`src/rtl/relobi_arb_pkg.sv`:
```
// Shared constants, bus types and helpers for the reliable-OBI request arbiter.
package relobi_arb_pkg;

   localparam int unsigned FaultCntWidth = 8;
   localparam logic [FaultCntWidth-1:0] FaultCntMax = '1;

   // Bit positions inside the decoder fault vector
   localparam int unsigned FaultCorr   = 0;
   localparam int unsigned FaultUncorr = 1;

   // Minimal bus configuration; only the rready selection matters here
   typedef struct packed {
      logic UseRReady;
   } obi_cfg_t;

   localparam obi_cfg_t ObiDefaultConfig = '{UseRReady: 1'b1};

   // Default plain-OBI channel layout used when no types are supplied
   typedef struct packed {
      logic [31:0] addr;
      logic        we;
      logic [3:0]  be;
      logic [31:0] wdata;
      logic [0:0]  aid;
   } obi_def_a_chan_t;

   typedef struct packed {
      obi_def_a_chan_t a;
      logic            req;
      logic            rready;
   } obi_def_req_t;

   typedef struct packed {
      logic [31:0] rdata;
      logic [0:0]  rid;
      logic        err;
   } obi_def_r_chan_t;

   typedef struct packed {
      logic            gnt;
      logic            rvalid;
      obi_def_r_chan_t r;
   } obi_def_rsp_t;

   // Increment that sticks at the maximum count
   function automatic logic [FaultCntWidth-1:0] fault_cnt_inc(input logic [FaultCntWidth-1:0] cnt);
      return (cnt == FaultCntMax) ? cnt : cnt + FaultCntWidth'(1);
   endfunction

endpackage

```
`src/rtl/relobi_arb_rr_pick.sv`:
```
// Combinational round-robin picker: first asserted request at or after the pointer.
module relobi_arb_rr_pick #(
   parameter  int unsigned NumReq = 4,
   localparam int unsigned IdxW   = (NumReq > 1) ? $clog2(NumReq) : 1
) (
   input  logic [NumReq-1:0] req_i,
   input  logic [IdxW-1:0]   ptr_i,
   output logic              vld_o,
   output logic [IdxW-1:0]   idx_o
);

   // Scan requesters starting at the pointer, wrapping once around
   always_comb begin
      int unsigned cand;
      cand  = 0;
      vld_o = 1'b0;
      idx_o = ptr_i;
      for (int unsigned k = 0; k < NumReq; k++) begin
         cand = 32'(ptr_i) + k;
         if (cand >= NumReq) cand = cand - NumReq;
         if (!vld_o && req_i[IdxW'(cand)]) begin
            vld_o = 1'b1;
            idx_o = IdxW'(cand);
         end
      end
   end

endmodule

```
`src/rtl/relobi_req_arbiter.sv`:
```
// N-to-1 round-robin arbiter in front of a shared reliable-OBI decode path.
// Outstanding transactions are tracked in an index FIFO so R responses return
// to their issuer; decoder faults are attributed to the granted requester.
// Optional: define RELOBI_REQ_ARBITER_FAULT_CNT_EN to build the saturating
// fault event counter; otherwise fault_cnt_o is tied to zero.
module relobi_req_arbiter
   import relobi_arb_pkg::*;
#(
   parameter  obi_cfg_t    Cfg       = ObiDefaultConfig,
   parameter  int unsigned NumReq    = 4,
   parameter  int unsigned MaxTrans  = 4,
   parameter  type         obi_req_t = obi_def_req_t,
   parameter  type         obi_rsp_t = obi_def_rsp_t,
   localparam int unsigned IdxW      = (NumReq > 1) ? $clog2(NumReq) : 1
) (
   input  logic                     clk_i,
   input  logic                     rst_i,
   input  obi_req_t                 sbr_req_i [NumReq],
   output obi_rsp_t                 sbr_rsp_o [NumReq],
   output obi_req_t                 mgr_req_o,
   input  obi_rsp_t                 mgr_rsp_i,
   input  logic [1:0]               fault_i,
   input  logic                     fault_clr_i,
   output logic [1:0]               fault_o,
   output logic [IdxW-1:0]          fault_idx_o,
   output logic [FaultCntWidth-1:0] fault_cnt_o,
   output logic                     busy_o
);

   localparam int unsigned PtrW = (MaxTrans > 1) ? $clog2(MaxTrans) : 1;
   localparam int unsigned CntW = $clog2(MaxTrans + 1);

   typedef logic [IdxW-1:0] idx_t;

   idx_t            ptr_q, ptr_d;
   logic            lock_q, lock_d;
   idx_t            lock_idx_q, lock_idx_d;
   idx_t            fifo_q [MaxTrans];
   logic [PtrW-1:0] wr_q, wr_d, rd_q, rd_d;
   logic [CntW-1:0] cnt_q, cnt_d;
   logic [1:0]      fault_q, fault_d;
   idx_t            fidx_q, fidx_d;

   logic [NumReq-1:0] req_vec;
   logic              pick_vld;
   idx_t              pick_idx;
   logic              full, empty;
   logic              win_vld;
   idx_t              win_idx;
   idx_t              head_idx;
   logic              head_rready;
   logic              hs, push, pop;
   logic              fault_ev;
   logic [1:0]        fault_base;

   // Gather the request bits for the picker
   always_comb begin
      req_vec = '0;
      for (int unsigned i = 0; i < NumReq; i++) req_vec[i] = sbr_req_i[i].req;
   end

   relobi_arb_rr_pick #(
      .NumReq (NumReq)
   ) i_pick (
      .req_i (req_vec),
      .ptr_i (ptr_q),
      .vld_o (pick_vld),
      .idx_o (pick_idx)
   );

   // Winner selection and handshake / pop qualification; a held winner
   // bypasses the picker so its A channel cannot change before the grant
   always_comb begin
      full        = (cnt_q == CntW'(MaxTrans));
      empty       = (cnt_q == '0);
      win_vld     = lock_q | (pick_vld & ~full);
      win_idx     = lock_q ? lock_idx_q : pick_idx;
      head_idx    = fifo_q[rd_q];
      head_rready = Cfg.UseRReady ? sbr_req_i[head_idx].rready : 1'b1;
      hs          = win_vld & mgr_rsp_i.gnt;
      push        = hs;
      pop         = mgr_rsp_i.rvalid & ~empty & head_rready;
   end

   // Manager-side request: winner's A channel; responses with no owner are always accepted
   always_comb begin
      mgr_req_o        = sbr_req_i[win_idx];
      mgr_req_o.req    = win_vld;
      mgr_req_o.rready = empty ? 1'b1 : head_rready;
   end

   // Requester-side responses: gnt to the winner only, rvalid to the FIFO head only
   always_comb begin
      for (int unsigned i = 0; i < NumReq; i++) begin
         sbr_rsp_o[i]        = mgr_rsp_i;
         sbr_rsp_o[i].gnt    = hs & (win_idx == idx_t'(i));
         sbr_rsp_o[i].rvalid = mgr_rsp_i.rvalid & ~empty & (head_idx == idx_t'(i));
      end
   end

   // Next state for pointer, lock, FIFO pointers/count and sticky faults
   always_comb begin
      ptr_d      = ptr_q;
      lock_d     = lock_q;
      lock_idx_d = lock_idx_q;
      if (hs) begin
         ptr_d  = (win_idx == idx_t'(NumReq - 1)) ? '0 : win_idx + idx_t'(1);
         lock_d = 1'b0;
      end else if (win_vld) begin
         lock_d     = 1'b1;
         lock_idx_d = win_idx;
      end

      wr_d = wr_q;
      if (push) wr_d = (wr_q == PtrW'(MaxTrans - 1)) ? '0 : wr_q + PtrW'(1);
      rd_d = rd_q;
      if (pop) rd_d = (rd_q == PtrW'(MaxTrans - 1)) ? '0 : rd_q + PtrW'(1);

      cnt_d = cnt_q;
      case ({push, pop})
         2'b10:   cnt_d = cnt_q + CntW'(1);
         2'b01:   cnt_d = cnt_q - CntW'(1);
         default: cnt_d = cnt_q;
      endcase

      // A clear and a new event in the same cycle: the new event is kept
      fault_ev   = win_vld & (fault_i[FaultCorr] | fault_i[FaultUncorr]);
      fault_base = fault_clr_i ? 2'b00 : fault_q;
      fault_d    = fault_base | (fault_ev ? fault_i : 2'b00);
      fidx_d     = fault_clr_i ? '0 : fidx_q;
      if (fault_ev && (fault_base == 2'b00)) fidx_d = win_idx;
   end

   // Control state registers
   always_ff @(posedge clk_i) begin
      if (rst_i) begin
         ptr_q      <= '0;
         lock_q     <= 1'b0;
         lock_idx_q <= '0;
         wr_q       <= '0;
         rd_q       <= '0;
         cnt_q      <= '0;
         fault_q    <= 2'b00;
         fidx_q     <= '0;
      end else begin
         ptr_q      <= ptr_d;
         lock_q     <= lock_d;
         lock_idx_q <= lock_idx_d;
         wr_q       <= wr_d;
         rd_q       <= rd_d;
         cnt_q      <= cnt_d;
         fault_q    <= fault_d;
         fidx_q     <= fidx_d;
      end
   end

   // Index FIFO storage; validity is carried by the count, so no reset needed
   always_ff @(posedge clk_i) begin
      if (push) fifo_q[wr_q] <= win_idx;
   end

`ifdef RELOBI_REQ_ARBITER_FAULT_CNT_EN
   logic [FaultCntWidth-1:0] fcnt_q, fcnt_d;

   // Saturating fault event count; clear plus event in one cycle restarts at one
   always_comb begin
      fcnt_d = fault_clr_i ? '0 : fcnt_q;
      if (fault_ev) fcnt_d = fault_cnt_inc(fcnt_d);
   end

   // Fault counter register
   always_ff @(posedge clk_i) begin
      if (rst_i) fcnt_q <= '0;
      else       fcnt_q <= fcnt_d;
   end

   assign fault_cnt_o = fcnt_q;
`else
   assign fault_cnt_o = '0;
`endif

   assign fault_o     = fault_q;
   assign fault_idx_o = fidx_q;
   assign busy_o      = (cnt_q != '0) | win_vld;

endmodule

```
`config.mk`:
```
export PLATFORM = asap7
export DESIGN_NAME = relobi_req_arbiter
export DESIGN_NICKNAME = d
export VERILOG_FILES = /design/src/rtl/relobi_arb_pkg.sv /design/src/rtl/relobi_arb_rr_pick.sv /design/src/rtl/relobi_req_arbiter.sv
export SDC_FILE = /design/constraint.sdc
export NUM_CORES = 1
export LEC_CHECK = 0
export BUFFER_PORTS_ARGS = -buffer_cell BUFx4_ASAP7_75t_R
export CORE_AREA = 1.5 1.5 17.5 17.7
export CORNER = WC
export CTS_CLUSTER_DIAMETER = 40
export CTS_CLUSTER_SIZE = 40
export DETAILED_ROUTE_END_ITERATION = 8
export DIE_AREA = 0 0 19 19.2
export GPL_TIMING_DRIVEN = 0
export PLACE_DENSITY = 0.67
export SLEW_MARGIN = 15
export SYNTH_ARGS = -nofsm -noshare
export SYNTH_HDL_FRONTEND = slang
export SYNTH_SLANG_ARGS = --single-unit
```
`constraint.sdc`:
```
# times in ps, capacitances in fF
create_clock -name clk_i -period 1190 [get_ports clk_i]
set_input_delay 119 -clock clk_i [delete_from_list [all_inputs] [get_ports clk_i]]
set_output_delay 119 -clock clk_i [all_outputs]
set_load 0.5 [all_outputs]
```
==> out/metrics.csv, run 1 <==
stage,metric,value,unit
drt,routed wire length,3.72,mm
finish,"commonest non-fill, non-tap cell in the layout",BUFx4,
finish,Synth-to-Final Area Change,72.4,%
synth,Synth top area share,0.235,
drt,DR WL M3,1.43,mm
clocking,clock sinks,26,
global_route,total track usage,0.116,
sta,Period minus WS final,725,ps
clocking,worst skew pair latency,78,ps
clocking,clock-pin transition on the worst setup and hold timing paths,41,ps
min_path,Min-Delay Path Class,input port to flop,
die,die height,19.2,um
finish,"commonest non-fill, non-tap cells in the layout","BUFx4, AND2x2, BUFx2",
synth,Mapped Area,78.3,um^2
sta,worst-margin pin slew,81.2,ps
sta,Final setup viols,0,
drt,via count,8903,
drt,DRT M2 WL,1.20,mm
synth,Avg Synthesized Cell Area,0.0971,um^2
finish,share of cells above drive strength 1,0.830,
power,pwr dens,1920,nW/um^2
die,Rows,59,
global_route,first-pass GRT wire length,5.22,mm
clocking,CTS tree,done,
sta,fmax,1380,MHz
worst_setup_path,WS Path Type,flop to output port,
drt,WL M4,583,um
power,Static Leak,1980,nW
synth,Synth area leaders,"AND2x2, BUFx2, OA21x2",
die,CORE AREA,255,um^2
synth,count of warnings emitted by yosys,1,
drt,Pre-antenna DRT Iters,4,
die,IO Count,558,
clocking,"Setup Fix Bufs, Post-CTS",0,
worst_setup_path,crit end category,output port,
clocking,CTS Buffer Depth,2,
clocking,hold buffers post-CTS,0,
clocking,htree depth,1,
run,max-cap viol count,0,
die,Starting Density,0.307,
finish,number of diodes,0,
synth,leading area contributor after synthesis,AND2x2,
drt,DR WL/cell,2.57,um
synth,post-synthesis register bit count,26,
worst_setup_path,crit start category,flop,
sta,Relative slew margins,0.746,
placed_design,gpl congestion,0.595,
clocking,total CTS buffers,3,
global_route,pin count of the biggest net entering global routing,15,
global_route,gr ovfl total,0,
die,Die W,19,um
synth,Cell variety after synth,30,
clocking,post-cts resize count,0,
drt,1st-iter DRT viols,96,
worst_setup_path,crit path max fanout,10,
finish,Final #Nets,1661,
min_path,Hold Path Depth,2,
sta,Final Skew,4.50,ps
placed_design,port buffer count,514,
sta,final setup TNS,0,ps
drt,post-route ant nets,0,
placed_design,DP HPWL,3.31,mm
worst_setup_path,reg2reg setup slack,718,ps
drt,via/cell ratio,6.14,
synth,"Seq/Total Area, Yosys",0.0969,
worst_setup_path,Critical Path AT,606,ps
drt,DR DRC count,0,
status,status,finished clean,
die,area of the die,365,um^2
sta,tightest hold margin,67.0,ps
synth,Mapped Cells,806,
worst_setup_path,Worst Reg-to-Reg Cells,9,
worst_setup_path,Critical Path Source,ptr_q[0],
global_route,vias in the first global route,8431,
sta,Max Slew Vio Count,0,
sta,Hold Fails Final Rpt,0,
clocking,clock root buffer,BUFx4,
worst_setup_path,Worst EP required,1071,ps
power,maximum vdd drop,0.590,mV
sta,fin crit share,0.610,
sta,RSZ-0062 raised after global routing,false,
min_path,hold_sp,rst_i,
## critical path, cell delays in order (launching register included)
cell and delay [ps]:
DFFHQNx1 109, AND2x2 47, AO221x1 46, OA211x2 53
NOR2x1 21, BUFx2 57, BUFx2 63, AND2x2 40
AO21x1 23, AO21x2 33, BUFx4 34
## area by class of cell
type | count | area (um^2)
timing repair buffer | 514 | 52.5
multi-input combinational | 550 | 52.3
fill | 1503 | 120
sequential | 26 | 7.58
clock buffer | 4 | 0.423
tie | 8 | 0.350
inverter | 24 | 1.05
buffer | 205 | 17.2
tap | 118 | 3.44
## path summary, 6_finish.rpt
| kind | end |
|---|---|
| max | mgr_req_o[23] |
| min | fault_idx_o[1] |
| max reg2reg | cnt_q[2] |
| min reg2reg | fault_idx_o[1] |
## through the flow
| step | setup slack (ps) | cells | total power, W | utilization | cell area [um^2] |
|---|---|---|---|---|---|
| after floorplan | 621 | 813 | 0.000171 | - | 78.6 |
| after global placement | 504 | 1445 | 0.000251 | 0.528 | 134 |
| after detailed placement | 502 | 1445 | 0.000251 | 0.528 | 134 |
| after CTS | 457 | 1449 | 0.000262 | 0.530 | 135 |
| after global routing | 437 | 1449 | 0.000271 | 0.530 | 135 |
| final | 465 | 1449 | 0.000259 | 0.530 | 135 |
## sequential cells by signal (all words and copies together) (netlist names), named ones only
register / count
lock_q: 1
lock_idx_q: 2
rd_q: 2
ptr_q: 2
fault_o: 2
wr_q: 2
fifo_q: 8
cnt_q: 3
fault_idx_o: 2
## per-layer routing
metal | GRT usage | up-vias
M2 | 0.217 | 4236
M6 | 0 | 0
M7 | 0 | -
M3 | 0.202 | 749
M4 | 0.0786 | 376
M1 | - | 3540
M5 | 0.0793 | 2
## Yosys cell counts
cell type and n:
AO22x1 2, TIELOx1 1, NOR3x1 1, AND3x1 11
AO21x2 71, AND2x4 10, BUFx6f 7, BUFx2 184
DFFHQNx1 26, AO32x1 1, NAND2x1 22, OR2x2 3
XNOR2x2 3, AOI22x1 1, OAI21x1 5, AOI21x1 6
OA21x2 76, AO221x1 3, AND2x2 210, NAND3x1 3
OR4x1 1, AND4x1 1, INVx1 24, OR5x1 1
BUFx12f 9, OR3x1 10, AO21x1 85, BUFx3 5
NOR2x1 15, OA211x2 9
## report_power, final
group          total (W)  switching [W]  internal [W]
logic           0.000214      0.0000738      0.000138
clock network  0.0000109     0.00000612    0.00000477
registers      0.0000345     0.00000399     0.0000305
total           0.000259      0.0000839      0.000173
## cell families after synthesis
logic type             share of synthesized area
other                                   0.000559
buffers and inverters                      0.234
AO/OA/AOI/OAI                              0.329
AND/OR/NAND/NOR                            0.334
XOR/XNOR                                 0.00615
flip-flops                                0.0969
(Power assumes the default switching activity.)
==> inputs of run 2 (changes only) <==
--- a/config.mk
+++ b/config.mk
@@ -13,7 +13,7 @@
 export DETAILED_ROUTE_END_ITERATION = 8
 export DIE_AREA = 0 0 19 19.2
 export GPL_TIMING_DRIVEN = 0
-export PLACE_DENSITY = 0.67
+export PLACE_DENSITY = 0.69
 export SLEW_MARGIN = 15
 export SYNTH_ARGS = -nofsm -noshare
 export SYNTH_HDL_FRONTEND = slang
==> constraint.sdc (replaced) <==
# times in ps, capacitances in fF
create_clock -name clk_i -period 585 [get_ports clk_i]
set_input_delay 58.5 -clock clk_i [delete_from_list [all_inputs] [get_ports clk_i]]
set_output_delay 58.5 -clock clk_i [all_outputs]
set_load 0.5 [all_outputs]
==> run 2 against run 1 <==
  * The flow now finishes with violations (negative setup slack)
  * Critical endpoint is now mgr_req_o[38]
  * Critical path depth did not move
  * Global-route usage is essentially flat
  * Sequential power grew 100%
  * Worst setup slack lost 510 ps
  * Design area increased by 8.3%
==> out/metrics.csv, run 2 (synthesis results as in run 1) <==
stage,metric,value,unit,change
sta,Final setup viols,71,,+71
status,status,finished with violations,,
sta,Period minus WS final,630,ps,
die,Starting Density,0.307,,unchanged
sta,fmax,1590,MHz,
die,IO Count,558,,unchanged
finish,share of cells above drive strength 1,0.833,,+0.00288
status,failing checks,negative setup slack,,
sta,worst setup margin,-44.9,ps,-509 ps
drt,post-route ant nets,0,,unchanged
finish,"commonest non-fill, non-tap cells in the layout","BUFx4, BUFx2, AND2x2",,
worst_setup_path,worst setup path endpoint,mgr_req_o[38],,
worst_setup_path,reg2reg setup slack,113,ps,-606 ps
finish,max FFs per register,8,,unchanged
global_route,vias in the first global route,8556,,+1.5%
run,max-cap viol count,0,,unchanged
placed_design,port buffer count,514,,unchanged
global_route,first-pass GRT wire length,5.25,mm,+0.52%
finish,Top reg by flops,fifo_q,,
worst_setup_path,crit end category,output port,,
clocking,CTS Buffer Depth,2,,unchanged
clocking,clock root buffer,BUFx4,,
drt,via/cell ratio,6.24,,+1.5%
worst_setup_path,crit path max fanout,8,,-2
sta,Max Slew Vio Count,0,,unchanged
global_route,pin count of the biggest net entering global routing,15,,unchanged
die,area of the die,365,um^2,unchanged
clocking,clock-pin transition on the worst setup and hold timing paths,42,ps,+2 ps
sta,RSZ-0062 raised after global routing,true,,
clocking,worst skew pair latency,79,ps,about the same
placed_design,DP HPWL,3.27,mm,-1.3%
die,CORE AREA,255,um^2,unchanged
min_path,Min-Delay Path Class,input port to flop,,
sta,fin crit share,1.08,,
sta,Final Skew,4.94,ps,+0.442 ps
clocking,total CTS buffers,3,,unchanged
sta,final setup TNS,-2731,ps,-2731 ps
sta,Hold Fails Final Rpt,0,,unchanged
drt,via count,9145,,+2.7%
power,maximum vdd drop,1.85,mV,+210%
drt,DR WL/cell,2.62,um,+2.1%
power,Static Leak,2240,nW,+13%
finish,Synth-to-Final Area Change,86.6,%,
finish,Final #Nets,1678,,+1.0%
worst_setup_path,crit start category,flop,,
placed_design,gpl congestion,0.591,,-0.62%
finish,fillers,1460,,-2.9%
global_route,total track usage,0.116,,+0.000208
sta,Relative slew margins,0.745,,-0.00112
worst_setup_path,Crit Reg-Reg Endpoint,rd_q[1],,
clocking,hold buffers post-CTS,0,,unchanged
drt,DR DRC count,0,,unchanged
drt,routed wire length,3.84,mm,+3.3%
worst_setup_path,Worst EP required,527,ps,-544 ps
clocking,CTS tree,done,,
worst_setup_path,Worst Reg-to-Reg Cells,9,,unchanged
worst_setup_path,Critical Path Source,ptr_q[1],,
worst_setup_path,WS Path Type,flop to output port,,
die,Rows,59,,unchanged
drt,Pre-antenna DRT Iters,3,,-1
sta,worst-margin pin slew,81.5,ps,+0.359 ps
die,die height,19.2,um,unchanged
clocking,clock sinks,26,,unchanged
drt,1st-iter DRT viols,126,,+31%
finish,"commonest non-fill, non-tap cell in the layout",BUFx4,,
die,Die W,19,um,unchanged
sta,tightest hold margin,5.96,ps,-61.1 ps
finish,top flop regs,"fifo_q: 8 flops, cnt_q: 3 flops",,
power,pwr dens,4140,nW/um^2,+120%
global_route,gr ovfl total,0,,unchanged
worst_setup_path,Critical Path AT,571,ps,-35 ps
clocking,htree depth,1,,unchanged
finish,number of diodes,0,,unchanged
## run 2: cell count changes in the layout (fill, tap and decap cells not counted), sizes merged
| cell | before | now |
|---|---|---|
| BUF | 723 | 740 |
## run 2: final cells by class
class	instances	area, um^2	share of cell area
buffer	204	18.9	0.129
clock buffer	4	0.423	0.00290
inverter	24	1.05	0.00719
multi-input combinational	550	55.3	0.379
sequential	26	7.58	0.0519
tap	118	3.44	0.0236
tie	8	0.350	0.00240
timing repair buffer	532	59.0	0.404
## run 2: how the worst min path moves through the flow
stage                          end      startpoint  slack (ps)  cells past startpoint
floorplan           fault_idx_o[0]     fault_clr_i          76                      2
global placement    fault_idx_o[1]  fault_idx_o[1]          96                      2
detailed placement  fault_idx_o[0]  fault_idx_o[0]          96                      2
CTS                 fault_idx_o[0]           rst_i           8                      2
global route        fault_idx_o[1]           rst_i           7                      2
finish              fault_idx_o[1]           rst_i           6                      2
## run 2: through the flow
stage	cell area [um^2]	utilization	cells	total power (W)	worst slack (ps)
global route	146	0.574	1466	0.000628	-56.2
global placement	134	0.528	1445	0.000508	2.48
floorplan	78.6	-	813	0.000346	83.4
CTS	141	0.552	1458	0.000573	-43.6
finish	146	0.574	1466	0.000605	-44.9
detailed placement	134	0.528	1445	0.000509	3.97
## run 2: report_power, final
group	internal [W]	switching, W	leakage [nW]
clock	0.00000971	0.0000127	6.84
sequential	0.0000620	0.00000766	74.1
combinational	0.000338	0.000173	2160
total	0.000410	0.000193	2240
## run 2: worst max-delay path, stage by stage (launching register included)
cell and delay [ps]:
DFFHQNx1 107, NOR2x1 29, AO221x1 46, OA211x2 56, OR2x6 51, BUFx12f 37
BUFx12f 32, AND2x4 27, OA21x2 37, AO21x2 41, BUFx6f 26
## run 2: layer usage
| metal | vias to the layer above | GRT usage | wire length, um |
|---|---|---|---|
| M7 | - | 0 | 0 |
| M3 | 791 | 0.201 | 1520 |
| M1 | 3574 | - | - |
| M6 | 0 | 0 | 0 |
| M5 | 4 | 0.0750 | 480 |
| M2 | 4406 | 0.228 | 1270 |
| M4 | 370 | 0.0728 | 573 |
## run 2: repair_timing
| action | 4_1_cts | 5_1_grt |
|---|---|---|
| setup buffers | 4 | 0 |
| hold endpoints to repair | 0 | 0 |
| gates cloned | 5 | 9 |
| gates resized for setup | 158 | 122 |
| endpoints found under the setup margin | 74 | 74 |
| pin swaps | 9 | 20 |
==> inputs of run 3 (changes only) <==
==> constraint.sdc (replaced) <==
# times in ps, capacitances in fF
create_clock -name clk_i -period 585 [get_ports clk_i]
set_input_delay 117 -clock clk_i [delete_from_list [all_inputs] [get_ports clk_i]]
set_output_delay 117 -clock clk_i [all_outputs]
set_load 0.5 [all_outputs]
==> run 3 against run 2 <==
  * The flow still finishes with violations (negative setup slack)
  * Largest power group unchanged
  * First-iteration DRC count decreased by 7.9%
  * Critical endpoint is now mgr_req_o[55]
  * Design area decreased by 1.6%
  * Fmax decreased by 8.6%
==> out/metrics.csv, run 3 (synthesis results as in run 1) <==
stage,metric,value,unit,change
status,status,finished with violations,,
status,failing checks,negative setup slack,,
sta,RSZ-0062 raised after global routing,true,,
worst_setup_path,Worst Reg-to-Reg Cells,9,,unchanged
finish,top flop regs,"fifo_q: 8 flops, cnt_q: 3 flops",,
worst_setup_path,WS Path Type,flop to output port,,
power,maximum vdd drop,1.56,mV,-15%
finish,"commonest non-fill, non-tap cell in the layout",BUFx4,,
sta,Final setup viols,74,,+4.2%
global_route,first-pass GRT wire length,5.25,mm,about the same
global_route,gr ovfl total,0,,unchanged
finish,fillers,1454,,-0.41%
finish,number of diodes,0,,unchanged
sta,Hold Fails Final Rpt,0,,unchanged
drt,via/cell ratio,6.22,,-0.31%
clocking,clock sinks,26,,unchanged
worst_setup_path,crit start category,flop,,
drt,DR DRC count,0,,unchanged
drt,DR WL M3,1.47,mm,-3.4%
finish,Synth-to-Final Area Change,83.6,%,
clocking,worst skew pair latency,79,ps,about the same
finish,max FFs per register,8,,unchanged
placed_design,placed inst area,134,um^2,unchanged
worst_setup_path,Crit Reg-Reg Endpoint,rd_q[1],,
die,CORE AREA,255,um^2,unchanged
finish,"commonest non-fill, non-tap cells in the layout","BUFx4, AND2x2, BUFx2",,
clocking,hold buffers post-CTS,0,,unchanged
worst_setup_path,Critical Path AT,572,ps,about the same
global_route,pin count of the biggest net entering global routing,15,,unchanged
clocking,clock-pin transition on the worst setup and hold timing paths,43,ps,about the same
run,max-cap viol count,0,,unchanged
die,IO Count,558,,unchanged
drt,post-route ant nets,0,,unchanged
drt,Pre-antenna DRT Iters,3,,unchanged
clocking,CTS tree,done,,
drt,via count,9110,,-0.38%
sta,worst setup margin,-104,ps,-59.0 ps
sta,tightest hold margin,65.2,ps,+59.3 ps
worst_setup_path,crit path max fanout,10,,+2
power,pwr dens,4090,nW/um^2,-1.4%
drt,DR WL/cell,2.57,um,-1.8%
placed_design,gpl congestion,0.591,,unchanged
sta,fin crit share,1.18,,+0.101
global_route,vias in the first global route,8566,,+0.12%
min_path,Min-Delay Path Class,input port to flop,,
clocking,clock root buffer,BUFx4,,
drt,WL M4,571,um,-0.35%
finish,Top reg by flops,fifo_q,,
sta,Relative slew margins,0.745,,about the same
power,Static Leak,2190,nW,-2.5%
finish,Final #Nets,1677,,-0.060%
die,area of the die,365,um^2,unchanged
sta,Final Skew,5.28,ps,+0.337 ps
finish,share of cells above drive strength 1,0.834,,about the same
finish,final instance area,144,um^2,-1.6%
min_path,Hold Path Sink,fault_idx_o[1],,
sta,Max Slew Vio Count,0,,unchanged
die,Die W,19,um,unchanged
worst_setup_path,Worst EP required,468,ps,-58 ps
die,Rows,59,,unchanged
min_path,Hold Path Depth,2,,unchanged
worst_setup_path,crit end category,output port,,
sta,Period minus WS final,689,ps,+59.0 ps
min_path,hold_sp,rst_i,,
drt,routed wire length,3.77,mm,-1.9%
global_route,total track usage,0.116,,about the same
sta,fmax,1450,MHz,-8.6%
placed_design,port buffer count,514,,unchanged
drt,1st-iter DRT viols,116,,-7.9%
worst_setup_path,reg2reg setup slack,110,ps,-3 ps
clocking,total CTS buffers,3,,unchanged
sta,worst-margin pin slew,81.8,ps,+0.205 ps
placed_design,DP HPWL,3.27,mm,unchanged
drt,DRT M2 WL,1.25,mm,-2.0%
clocking,htree depth,1,,unchanged
die,die height,19.2,um,unchanged
clocking,CTS Buffer Depth,2,,unchanged
die,Starting Density,0.307,,unchanged
## run 3: area by class of cell
type	instances	area (um^2)	area share
clock buffers	4	0.423	0.00294
multi-input cells	550	54.5	0.380
plain buffers	203	18.9	0.131
flip-flops and latches	26	7.58	0.0528
well taps	118	3.44	0.0239
tie cells	8	0.350	0.00244
repair buffers	532	57.4	0.400
inverters	24	1.05	0.00731
## run 3: worst max-delay path by stage
stage          depth (start not counted)  slack [ps]      startpoint             to
2_1_floorplan                          9          20  sbr_req_i[217]  mgr_req_o[36]
3_3_place_gp                          11        -103  sbr_req_i[217]  mgr_req_o[14]
3_5_place_dp                          11        -101  sbr_req_i[217]  mgr_req_o[55]
4_1_cts                               11        -102        ptr_q[0]  mgr_req_o[35]
5_1_grt                               10        -116        ptr_q[1]  mgr_req_o[15]
6_report                              10        -104        ptr_q[1]  mgr_req_o[55]
## run 3: metrics by stage
| stage | setup slack, ps | TNS [ps] | util | total power (W) | std cells |
|---|---|---|---|---|---|
| CTS | -102 | -6716 | 0.553 | 0.000574 | 1460 |
| detailed placement | -101 | -6609 | 0.528 | 0.000509 | 1445 |
| global placement | -103 | -6573 | 0.528 | 0.000508 | 1445 |
| floorplan | 20.4 | 0 | - | 0.000346 | 813 |
| global route | -116 | -7604 | 0.564 | 0.000610 | 1465 |
| finish | -104 | -6648 | 0.564 | 0.000587 | 1465 |
## run 3: worst max-delay path: stages (launching register included)
cell and delay, ps:
DFFHQNx1 107, NOR2x1 24, AO221x1 45, OA211x2 55
OR2x6 48, BUFx12f 33, BUFx12f 32, BUFx6f 33
AO21x1 35, AO21x2 36, BUFx4 39
## run 3: what timing repair did
action | CTS | global route
pin swaps | 11 | 9
setup buffers | 7 | 4
cloned | 5 | 2
endpoints found under the setup margin | 75 | 76
gates resized for setup | 163 | 63
## run 3: power by group
group	total, W	switching [W]	internal [W]	leakage, nW
registers	0.0000697	0.00000766	0.0000620	74.1
logic	0.000495	0.000167	0.000326	2110
clock network	0.0000224	0.0000126	0.00000971	6.84
total	0.000587	0.000187	0.000398	2190
## run 3: metal layers
metal / GRT usage / part of all wire
M2: 0.227 / 0.33
M3: 0.202 / 0.39
M4: 0.0728 / 0.15
M5: 0.0750 / 0.13
M6: 0 / 0
M7: 0 / 0
